`src/rtl/serial_pkg.sv`:
```
// Shared definitions for the bit-serial arithmetic blocks: FSM state encoding and majority helper.
package serial_pkg;

   typedef enum logic [1:0] {
      ST_IDLE  = 2'd0,
      ST_SHIFT = 2'd1,
      ST_DONE  = 2'd2
   } serial_state_e;

   function automatic logic maj3(input logic a, input logic b, input logic c);
      return (a & b) | (a & c) | (b & c);
   endfunction

endpackage

```
`src/rtl/serial_full_adder.sv`:
```
// One-bit full adder, purely combinational (zero latency, no flow control).
module serial_full_adder
   import serial_pkg::*;
(
   input  logic a_i,
   input  logic b_i,
   input  logic c_i,
   output logic s_o,
   output logic c_o
);

   assign s_o = a_i ^ b_i ^ c_i;
   assign c_o = maj3(a_i, b_i, c_i);

endmodule

```
`src/rtl/serial_slt.sv`:
```
// Bit-serial signed compare: computes I0-I1 LSB-first and reports LT/EQ one cycle after the MSB.
// Latency N cycles from START to VALID; START is ignored while BUSY, no other backpressure.
module serial_slt
   import serial_pkg::*;
#(
   parameter int N = 4
) (
   input  logic CLK,
   input  logic RESETN,
   input  logic START,
   input  logic I0,
   input  logic I1,
   output logic BUSY,
   output logic VALID,
   output logic LT,
   output logic EQ
);

   localparam int CW = $clog2(N) + 1;

   serial_state_e   state_q, state_d;
   logic            carry_q, carry_d;
   logic [CW-1:0]   cnt_q, cnt_d;
   logic            zacc_q, zacc_d;
   logic            lt_q, lt_d;
   logic            eq_q, eq_d;

   logic            fa_cin;
   logic            diff;
   logic            fa_cout;
   logic            last_bit;

   // Subtraction as I0 + ~I1 + 1: the +1 enters as carry-in on bit 0.
   assign fa_cin   = (state_q == ST_SHIFT) ? carry_q : 1'b1;
   assign last_bit = (cnt_q == CW'(N - 1));

   serial_full_adder u_fa (
      .a_i (I0),
      .b_i (~I1),
      .c_i (fa_cin),
      .s_o (diff),
      .c_o (fa_cout)
   );

   always_ff @(posedge CLK) begin
      if (!RESETN) begin
         state_q <= ST_IDLE;
         carry_q <= 1'b1;
         cnt_q   <= '0;
         zacc_q  <= 1'b1;
         lt_q    <= 1'b0;
         eq_q    <= 1'b0;
      end else begin
         state_q <= state_d;
         carry_q <= carry_d;
         cnt_q   <= cnt_d;
         zacc_q  <= zacc_d;
         lt_q    <= lt_d;
         eq_q    <= eq_d;
      end
   end

   always_comb begin
      state_d = state_q;
      carry_d = carry_q;
      cnt_d   = cnt_q;
      zacc_d  = zacc_q;
      lt_d    = lt_q;
      eq_d    = eq_q;
      case (state_q)
         ST_IDLE, ST_DONE: begin
            if (START) begin
               state_d = ST_SHIFT;
               carry_d = fa_cout;
               zacc_d  = ~diff;
               cnt_d   = CW'(1);
            end else begin
               state_d = ST_IDLE;
            end
         end
         ST_SHIFT: begin
            carry_d = fa_cout;
            zacc_d  = zacc_q & ~diff;
            cnt_d   = cnt_q + CW'(1);
            if (last_bit) begin
               // Sign-aware: differing signs decide directly, otherwise no overflow and diff MSB is the sign.
               lt_d    = (I0 & ~I1) | (~(I0 ^ I1) & diff);
               eq_d    = zacc_q & ~diff;
               state_d = ST_DONE;
            end
         end
         default: state_d = ST_IDLE;
      endcase
   end

   assign BUSY  = (state_q == ST_SHIFT);
   assign VALID = (state_q == ST_DONE);
   assign LT    = lt_q;
   assign EQ    = eq_q;

endmodule

```
`config.mk`:
```
export PLATFORM = asap7
export DESIGN_NAME = serial_slt
export DESIGN_NICKNAME = d
export VERILOG_FILES = /design/src/rtl/serial_pkg.sv /design/src/rtl/serial_full_adder.sv /design/src/rtl/serial_slt.sv
export SDC_FILE = /design/constraint.sdc
export NUM_CORES = 1
export LEC_CHECK = 0
export BUFFER_PORTS_ARGS = -buffer_cell BUFx2_ASAP7_75t_R
export CORE_AREA = 1.2 1.2 5.3 5.5
export CORNER = TC
export CTS_BUF_LIST = BUFx8_ASAP7_75t_R
export CTS_CLUSTER_SIZE = 10
export DETAILED_ROUTE_END_ITERATION = 12
export DIE_AREA = 0 0 6.5 6.7
export MAX_ROUTING_LAYER = M5
export SLEW_MARGIN = 10
export SYNTH_ARGS = -nofsm -noshare
export SYNTH_HDL_FRONTEND = slang
export SYNTH_SLANG_ARGS = --single-unit
```
`constraint.sdc`:
```
# times in ps, capacitances in fF
create_clock -name CLK -period 355 [get_ports CLK]
set_input_delay 35.5 -clock CLK [delete_from_list [all_inputs] [get_ports CLK]]
set_output_delay 35.5 -clock CLK [all_outputs]
set_load 2 [all_outputs]
```
## Word level (Yosys, flattened, before mapping)

Index checks and enable logic that the tools add are counted.

- Input bits: 5
- Output and inout port bits: 4
- Register bits: 9
- Logic and storage cells: 41

- Add/subtract/negate cells: 1
- Reduce and logical (&&, ||, !) cells: 5
- Equal/unequal tests: 5
- Bitwise operators: 14
- Muxes and demuxes: 10

Operators with widths:

| cell | count |
|---|---|
| 3-bit one-hot mux with 2 select lines | 1 |
| 1-bit bitwise AND | 5 |
| 1-bit 2-to-1 mux | 4 |
| 1-bit one-hot mux with 2 select lines | 2 |
| 2-bit one-hot mux with 2 select lines | 1 |
| 2-bit AND reduction | 2 |
| 3-bit by 1-bit adder with 3-bit output, second input constant | 1 |
| 3-bit by 2-bit equality test with 1-bit output, second input constant | 1 |
| 3-bit 2-to-1 mux | 1 |
| 1-bit inverter | 3 |
| 1-bit bitwise OR | 3 |
| 1-bit bitwise XOR | 3 |
| 2-bit by 1-bit equality test with 1-bit output, second input constant | 1 |
| 2-bit equality test, second input constant | 1 |
| 2-bit zero test | 1 |
| 2-bit 2-to-1 mux | 1 |
| 2-bit by 1-bit inequality test with 1-bit output, second input constant | 1 |
| 2-bit inequality test, second input constant | 1 |
| 2-bit nonzero test | 1 |
| 2-bit OR reduction | 1 |

## Longest topological paths before layout

Gate-level depths: netlist (run 1).

- Word-level depth: 7
- Depth in mapped cells: 9
- Mapped depth without buffers: 9

## Hierarchy

A second synthesis (run 1) with hierarchy kept.

- Cell total of the unflattened synthesis: 53
- Area, all modules: 6.546 um^2

Modules (own cells, without submodules):

| module | cells an instance | seq. area each (um^2) | area an instance (um^2) | instances |
|---|---|---|---|---|
| serial_slt | 50 | 2.624 | 6.196 | 1 |
| serial_full_adder | 3 | 0.000 | 0.350 | 1 |

## Least setup slack after synthesis (run 1)

OpenSTA, ideal clock, no wires.

- Path kind: reg-to-reg
- Start point: register state_q[0]
- End point: register eq_q (netlist: EQ)
- Cell stages (with the launch flop): 10
- Period minus slack after synthesis: 286.5 ps
- Path buffers: 0
- Arrival: 268.5 ps
- Setup time: 17.9 ps
- Slack: 68.5 ps
- Data required time: 337.1 ps
- Path through: DFFHQNx1 -> INVx2 -> NAND2x2 -> INVx2 -> NAND2x2 -> INVx1 -> FAx1 -> INVx1 -> AND3x1 -> OA21x2

- Word-level cells in the longest chain between the ends: 5
- Elaborated cells on any way between the ends: 6
- Those cells by class: eq/ne (1); mux (1); bitwise (3); reduce/logical (1)

Ends and longest elaborated chain:

| what | RTL line | text |
|---|---|---|
| from (decl) | serial_slt.sv:21 | `serial_state_e state_q, state_d;` |
| from (signal assigned) | serial_slt.sv:54 | `state_q <= state_d;` |
| 2-bit by 1-bit equality test with 1-bit output (*) | -- |  |
| net BUSY | serial_slt.sv:13 | `output logic BUSY,` |
| 1-bit 2-to-1 mux | serial_slt.sv:34 | `assign fa_cin = (state_q == ST_SHIFT) ? carry_q : 1'b1;` |
| 1-bit bitwise XOR | serial_full_adder.sv:12 | `assign s_o = a_i ^ b_i ^ c_i;` |
| 1-bit inverter | serial_slt.sv:88 | `eq_d = zacc_q & ~diff;` |
| 1-bit bitwise AND | serial_slt.sv:88 |  |
| to (signal assigned) | serial_slt.sv:59 | `eq_q <= eq_d;` |
| to (decl) | serial_slt.sv:26 | `logic eq_q, eq_d;` |

The timed path passes the listed nets; every way through them passes the cells marked *.
A chain may end at the register's enable or synchronous reset.

## Final worst setup path (run 1)

- Start point: register state_q[0]
- End point: register eq_q (netlist: EQ)

- Word-level cells in the longest chain between the ends: 5
- Elaborated cells on any way between the ends: 6
- Those cells by class: eq/ne (1); mux (1); bitwise (3); reduce/logical (1)

Ends and longest elaborated chain:

| what | RTL line |
|---|---|
| 2-bit by 1-bit equality test with 1-bit output (*) | serial_slt.sv:34, serial_slt.sv:70 |
| 1-bit 2-to-1 mux | serial_slt.sv:34 |
| 1-bit bitwise XOR | serial_full_adder.sv:12 |
| 1-bit inverter | serial_slt.sv:88 |
| 1-bit bitwise AND | serial_slt.sv:88 |

Every way passes the cells marked *; elsewhere a longest branch is shown, timed or not.

==> results of run 1 <==
-- cells by family (layout without fill, tap and decap cells) --
logic type / after synthesis / count (layout) / synth area share [%]
fa+ha+maj: 2 / 2 / 5.92
compound gates: 14 / 14 / 23.3
xor+xnor: 1 / 1 / 2.33
flops: 9 / 9 / 38.1
simple gates: 15 / 15 / 22.0
buf+inv: 12 / 23 / 8.46
-- power by group --
part           internal, mW  switching (mW)
Sequential           0.0324         0.00154
Combinational       0.00510         0.00644
Clock                0.0290          0.0114
-- metal layers --
metal | vias up | global-route usage [%] | share of wire [%]
M1 | 187 | - | -
M2 | 239 | 8.05 | 46
M3 | 11 | 5.64 | 41
M4 | 7 | 1.26 | 5.1
M5 | 0 | 2.37 | 5.1
M6 | 0 | - | 0
M7 | - | - | 0
-- Yosys cell counts --
| library cell | instances | area [sq um] |
|---|---|---|
| DFFHQNx1 | 9 | 2.62 |
| INVx1 | 9 | 0.394 |
| OA21x2 | 6 | 0.612 |
| AND2x2 | 3 | 0.262 |
| AND3x1 | 3 | 0.262 |
| NOR2x1 | 3 | 0.262 |
| FAx1 | 2 | 0.408 |
| INVx2 | 2 | 0.117 |
| NAND2x1 | 2 | 0.175 |
| NAND2x2 | 2 | 0.292 |
| OA211x2 | 2 | 0.233 |
| OAI21x1 | 2 | 0.233 |
| AND4x2 | 1 | 0.117 |
| AO21x1 | 1 | 0.0875 |
| AO221x1 | 1 | 0.146 |
| AOI211x1 | 1 | 0.175 |
| AOI21x1 | 1 | 0.117 |
| BUFx2 | 1 | 0.0729 |
| NOR2x2 | 1 | 0.146 |
| XNOR2x2 | 1 | 0.160 |
-- worst max-delay path, cell delays in order (launching register included) --
cell      delay (ps)
DFFHQNx1          61
INVx2             20
NAND2x2           23
INVx2             20
NAND2x2           17
INVx1             14
FAx1              61
INVx1             17
AND3x1            26
OA21x2            21
-- per-stage QoR --
stage | std cells | setup slack, ps | hold WS, ps | area [sq um] | util [%]
finish | 94 | 60.5 | 17.5 | 8.85 | 54.0
global route | 94 | 41.5 | 19.4 | 8.85 | 54.0
CTS | 94 | 58.2 | 17.3 | 8.85 | 54.0
detailed placement | 90 | 54.2 | 62.4 | 8.28 | 50.5
global placement | 90 | 55.1 | 62.1 | 8.28 | 50.5
floorplan | 53 | 68.5 | 56.0 | 6.90 | -
-- how the worst max path moves through the flow --
stage,start,to,cells after the start
finish,state_q[0],EQ,9
global route,state_q[0],EQ,9
CTS,state_q[0],EQ,9
detailed placement,state_q[0],EQ,9
global placement,state_q[0],EQ,9
floorplan,state_q[0],EQ,9
-- sequential cells by signal, indices dropped and copies added (netlist names) --
register,count
carry_q,1
EQ,1
zacc_q,1
LT,1
cnt_q,3
state_q,2
-- final cells by class --
class	instances	area (sq um)
Timing Repair Buffer	8	0.583
Sequential cell	9	2.62
Fill cell	91	7.55
Tap cell	30	0.875
Inverter	11	0.510
Clock buffer	3	0.525
Multi-Input combinational cell	32	3.69
Clock inverter	1	0.0437
-- layout by cell type, fill, tap and decap left out, drive strengths merged --
cell    count
AND2        3
AND3        3
AND4        1
AO21        1
AO221       1
AOI21       1
AOI211      1
BUF        11
DFFHQN      9
FA          2
INV        12
NAND2       4
NOR2        4
OA21        6
OA211       2
OAI21       2
XNOR2       1
==> impl_summary.log, run 1 <==
INFO  metric yosysWarnings = 1
INFO  metric detail_route.wirelength.m2 = 46 microns
INFO  metric yosysUniqueCellTypes = 20
INFO  metric detail-route-antenna-nets = 0
INFO  metric maximum_number_of_pins_on_one_net_before_global_route_repair = 10
INFO  metric achievable-frequency = 3.40 GHz
INFO  metric cts.sink_count = 9
INFO  metric post_cts_resize_count = 0
INFO  metric track_usage = 4.55%
INFO  metric whs_path_depth = 2
INFO  metric power.total = ~0.086 mW
INFO  metric outcome = completed
INFO  metric peakVddDrop = 2460 uV
INFO  metric power_density = 9700 nW/um^2
INFO  metric synth_seq_cells = 9
INFO  metric post_synth.cell_area_avg = 0.130 sq um
INFO  metric ctsHoldBuffers = 0
INFO  metric worst_pin_slew = approximately 66 ps
INFO  metric grt_setup_unrepaired = false
INFO  metric fp.dieArea = 43.6 sq um
INFO  metric syn_nets = 60
INFO  metric dr_wl_m4 = 5 microns
INFO  metric die_width = 6.50 microns
INFO  metric final_setup_tns = 0 ps
INFO  metric post-route-period-util = 83.0%
INFO  metric finalWirelength = 99 microns
INFO  metric grt_overflow = 0
INFO  metric worst-setup-path-type = reg -> reg
INFO  metric tritoncts = built
INFO  metric vert_die_dim = approximately 6.7 microns
INFO  metric via_count = 444
INFO  metric final-setup-viol-count = 0
INFO  metric initial_core_util = 42.0%
INFO  metric drc = 0
INFO  metric sequential_fraction_of_the_synthesis_area = 38.1%
INFO  metric crit_arrival = ~330 ps
INFO  metric worstRegToRegCells = 9
INFO  metric drt_pre_antenna_iters = 3
INFO  metric timing.rr.start = state_q[0]
INFO  metric num-nets-final = 72
INFO  metric worstSetupEndpointType = register
INFO  metric r2r_slack = 60 ps
INFO  metric viasPerCell = approximately 4.7
INFO  metric crit_fanout = 6
INFO  metric worst_setup_hold_path_clk_slew = 11 ps
INFO  metric start_kind = register
INFO  metric drt-initial-drc-count = 8
INFO  metric reg2reg_to = EQ
INFO  metric cts.htree.levels = 1
INFO  metric wl_per_cell = 1.05 microns
INFO  metric worst_ep_required_time = 386 ps
INFO  metric worst_min_path_class = in -> reg
INFO  metric antenna_cells = 0
INFO  metric min_delay_worst_endpoint = carry_q
INFO  metric wl_m3 = 41 microns
INFO  metric grt_pass1_wl = 184 microns
INFO  metric finalHoldViolCount = 0
INFO  metric power.static_leakage = 7.25 nW
INFO  metric num_rows = 15
INFO  metric insertion_delay = 42 ps
INFO  metric netlist_area = a little under 7 sq um
INFO  metric cts_buffers = 3
INFO  metric number_of_global_route_vias_before_repair = between 400 and 500
INFO  metric flow.area_growth_from_synthesis = 28.3%
INFO  metric post_detailed_placement_half_perimeter_wirelength = between 80 and 90 microns
INFO  metric cts_root_buffer = BUFx8
INFO  metric timing.clock.skew = roughly 0.97 ps
INFO  metric hold_start = RESETN
INFO  metric place.gp.congestion = 0.505
INFO  metric worst_slew_margin_rel = 79.4%
INFO  metric final.min_clock_period = 295 ps
INFO  metric placeableCoreArea = 16.4 sq um
INFO  metric slew_violations = 0
INFO  metric drive_gt1_share = 45.3%
INFO  metric port_buffers = 8
INFO  metric ioPinCount = 9
INFO  metric postCtsSetupRepairBufs = 0
INFO  metric syn-instance-count = 53
INFO  metric cap_viol_max_count = 0
INFO  metric cts_max_path_buffers = 2
Power figures use the tool's default switching activity.
==> run 2: changes to the inputs <==
==> constraint.sdc (replaced) <==
# times in ps, capacitances in fF
create_clock -name CLK -period 290 [get_ports CLK]
set_input_delay 29 -clock CLK [delete_from_list [all_inputs] [get_ports CLK]]
set_output_delay 29 -clock CLK [all_outputs]
set_load 2 [all_outputs]
==> run 2 against run 1 <==
  * Critical path depth is 1 higher
  * Via count is 3.2% higher
  * Register-to-register slack worse by 45 ps
  * Wire length is 8.1% higher
  * Global-route usage is 0.11 points higher
  * Die area stayed put
  * Non-clock buffer count is 6 higher
  * Clock power is 23% higher
  * Worst hold slack worse by 6.7 ps
  * Critical endpoint unchanged
  * Total power is 26% higher
  * Clock-buffer cell count stayed put
  * Final cell count is 6.4% higher
==> impl_summary.log, run 2 (synthesis gave the netlist of run 1 again) <==
INFO  metric port_buffers = 8 (unchanged)
INFO  metric antenna_cells = 0 (unchanged)
INFO  metric vert_die_dim = 6.70 microns (unchanged)
INFO  metric peakVddDrop = 3050 uV (+24%)
INFO  metric whs_path_depth = 2 (unchanged)
INFO  metric timing.clock.skew = 0.824 ps (-0.147 ps)
INFO  metric viasPerCell = 4.58 (-3.0%)
INFO  metric worst_ep_required_time = 321 ps (-65 ps)
INFO  metric detail-route-antenna-nets = 0 (unchanged)
INFO  metric cp_slowest_cell = DFFHQNx1
INFO  metric post-route-period-util = 94.7% (+12 points)
INFO  metric power.static_leakage = 8.05 nW (+11%)
INFO  metric insertion_delay = 42 ps (about the same)
INFO  metric min_delay_worst_endpoint = carry_q
INFO  metric reg.largest.list = cnt_q: 3 flops, state_q: 2 flops
INFO  metric cts_max_path_buffers = 2 (unchanged)
INFO  metric r2r_slack = 16 ps (-45 ps)
INFO  metric cts.sink_count = 9 (unchanged)
INFO  metric hold_start = RESETN
INFO  metric slew_violations = 0 (unchanged)
INFO  metric placeableCoreArea = 16.4 sq um (unchanged)
INFO  metric start_kind = register
INFO  metric track_usage = 4.66% (+0.11 points)
INFO  metric maximum_number_of_pins_on_one_net_before_global_route_repair = 10 (unchanged)
INFO  metric grt_overflow = 0 (unchanged)
INFO  metric worstRegToRegCells = 10 (+1)
INFO  metric grt_pass1_wl = 192 microns (+4.3%)
INFO  metric flow.area_growth_from_synthesis = 35.9%
INFO  metric wl_per_cell = 1.07 microns (+1.6%)
INFO  metric reg2reg_to = EQ
INFO  metric placed_cell_count = 91 (+1.1%)
INFO  metric worst_pin_slew = 45.3 ps (-20.6 ps)
INFO  metric registers.top_by_ff_count = cnt_q
INFO  metric final_cells = 100 (+6.4%)
INFO  metric power.total = 0.109 mW (+26%)
INFO  metric initial_core_util = 42.0% (unchanged)
INFO  metric ioPinCount = 9 (unchanged)
INFO  metric layout_common_cells = INVx1, DFFHQNx1, BUFx2
INFO  metric drc = 0 (unchanged)
INFO  metric critPathMaxStageDelay = 59 ps (-2 ps)
INFO  metric final-setup-viol-count = 0 (unchanged)
INFO  metric die_width = 6.50 microns (unchanged)
INFO  metric crit_arrival = 305 ps (-20 ps)
INFO  metric fp.dieArea = 43.6 sq um (unchanged)
INFO  metric drt_pre_antenna_iters = 2 (-1)
INFO  metric final_setup_tns = 0 ps (unchanged)
INFO  metric tritoncts = built
INFO  metric via_count = 458 (+3.2%)
INFO  metric cts_buffers = 3 (unchanged)
INFO  metric place.gp.congestion = 0.480 (-5.0%)
INFO  metric timing.final.ws_setup = 15.5 ps (-45.0 ps)
INFO  metric timing.rr.start = state_q[0]
INFO  metric power_density = 11,600 nW/um^2 (+19%)
INFO  metric worst_slew_margin_rel = 85.8% (+6.4 points)
INFO  metric outcome = completed
INFO  metric cap_viol_max_count = 0 (unchanged)
INFO  metric worst_min_path_class = in -> reg
INFO  metric drive_gt1_share = 50.0% (+4.7 points)
INFO  metric finalWirelength = 107 microns (+8.1%)
INFO  metric num_rows = 15 (unchanged)
INFO  metric num-nets-final = 78 (+8.3%)
INFO  metric number_of_global_route_vias_before_repair = 456 (+0.22%)
INFO  metric worstSetupEndpointType = register
INFO  metric cts.htree.levels = 1 (unchanged)
INFO  metric ctsHoldBuffers = 0 (unchanged)
INFO  metric largest_register_ff_count = 3 (unchanged)
INFO  metric worst-setup-path-type = reg -> reg
INFO  metric finalHoldViolCount = 0 (unchanged)
INFO  metric drt-initial-drc-count = 6 (-2)
INFO  metric post_detailed_placement_half_perimeter_wirelength = 83.3 microns (+0.24%)
INFO  metric final.min_clock_period = 274 ps (-20.0 ps)
INFO  metric grt_setup_unrepaired = false
INFO  metric layout.cells.most_common = INVx1
INFO  metric pre_cts_slack = -8.77 ps (-62.9 ps)
INFO  metric crit_fanout = 4 (-2)
INFO  metric worst_setup_hold_path_clk_slew = 11 ps (about the same)
INFO  metric post_cts_resize_count = 0 (unchanged)
INFO  metric cts_root_buffer = BUFx8
INFO  metric achievable-frequency = 3.64 GHz (+7.3%)
INFO  metric chain_of_cells_forming_the_critical_path = INVx2, NAND2x2, INVx2, NAND2x2, INVx1, FAx1, BUFx3, INVx1, AND3x1, OA21x2
==> run 2: changes by cell type in the layout (fill, tap and decap cells not counted), sizes merged <==
cell | before | now
BUF | 11 | 17
==> run 2: where the power goes <==
group	internal (mW)	total, mW	switching (mW)
registers	0.0396	0.0414	0.00178
logic	0.00865	0.0173	0.00868
clock network	0.0355	0.0498	0.0143
total	0.0838	0.109	0.0247
==> run 2: layout make-up <==
type | count | area [sq um]
clock inverter | 1 | 0.0437
fill | 96 | 7.03
sequential | 9 | 2.62
clock buffer | 3 | 0.525
inverter | 11 | 0.510
tap | 30 | 0.875
multi-input combinational | 32 | 3.69
timing repair buffer | 14 | 1.11
==> run 2: worst max-delay path by stage <==
stage,startpoint,slack [ps],to,depth (start not counted)
after global routing,state_q[0],3,EQ,10
after CTS,state_q[0],9,EQ,10
final,state_q[0],16,EQ,10
after floorplan,state_q[0],4,EQ,9
after global placement,state_q[0],-9,EQ,9
after detailed placement,state_q[0],-9,EQ,9
==> run 2: worst max-delay path, delay by kind of cell, from the launching register on <==
kind	cells	cell delay [ps]
flip-flops	1	59
AO/OA/AOI/OAI	1	21
buffers and inverters	5	81
adder cells (fa/ha/maj)	1	46
AND/OR/NAND/NOR	3	56
==> run 2: what timing repair did <==
| item | in CTS | in global routing |
|---|---|---|
| endpoints found under the setup margin | 1 | 1 |
| pin swaps | 2 | 0 |
| setup buffers | 2 | 3 |
==> run 2: through the flow <==
step                      cell area, sq um  hold WS, ps  util [%]
after global routing                  9.37         11.8      57.2
after floorplan                       6.90         49.5         -
after global placement                8.37         56.1      51.0
after CTS                             9.11         10.6      55.6
final                                 9.37         10.8      57.2
after detailed placement              8.37         55.7      51.0
==> run 2: routing by layer <==
layer | GRT usage [%] | wire (microns) | vias up
M1 | - | - | 199
M2 | 8.38 | 51 | 235
M7 | - | 0 | -
M4 | 1.65 | 6 | 7
M6 | - | 0 | 0
M3 | 5.64 | 45 | 17
M5 | 2.06 | 3 | 0
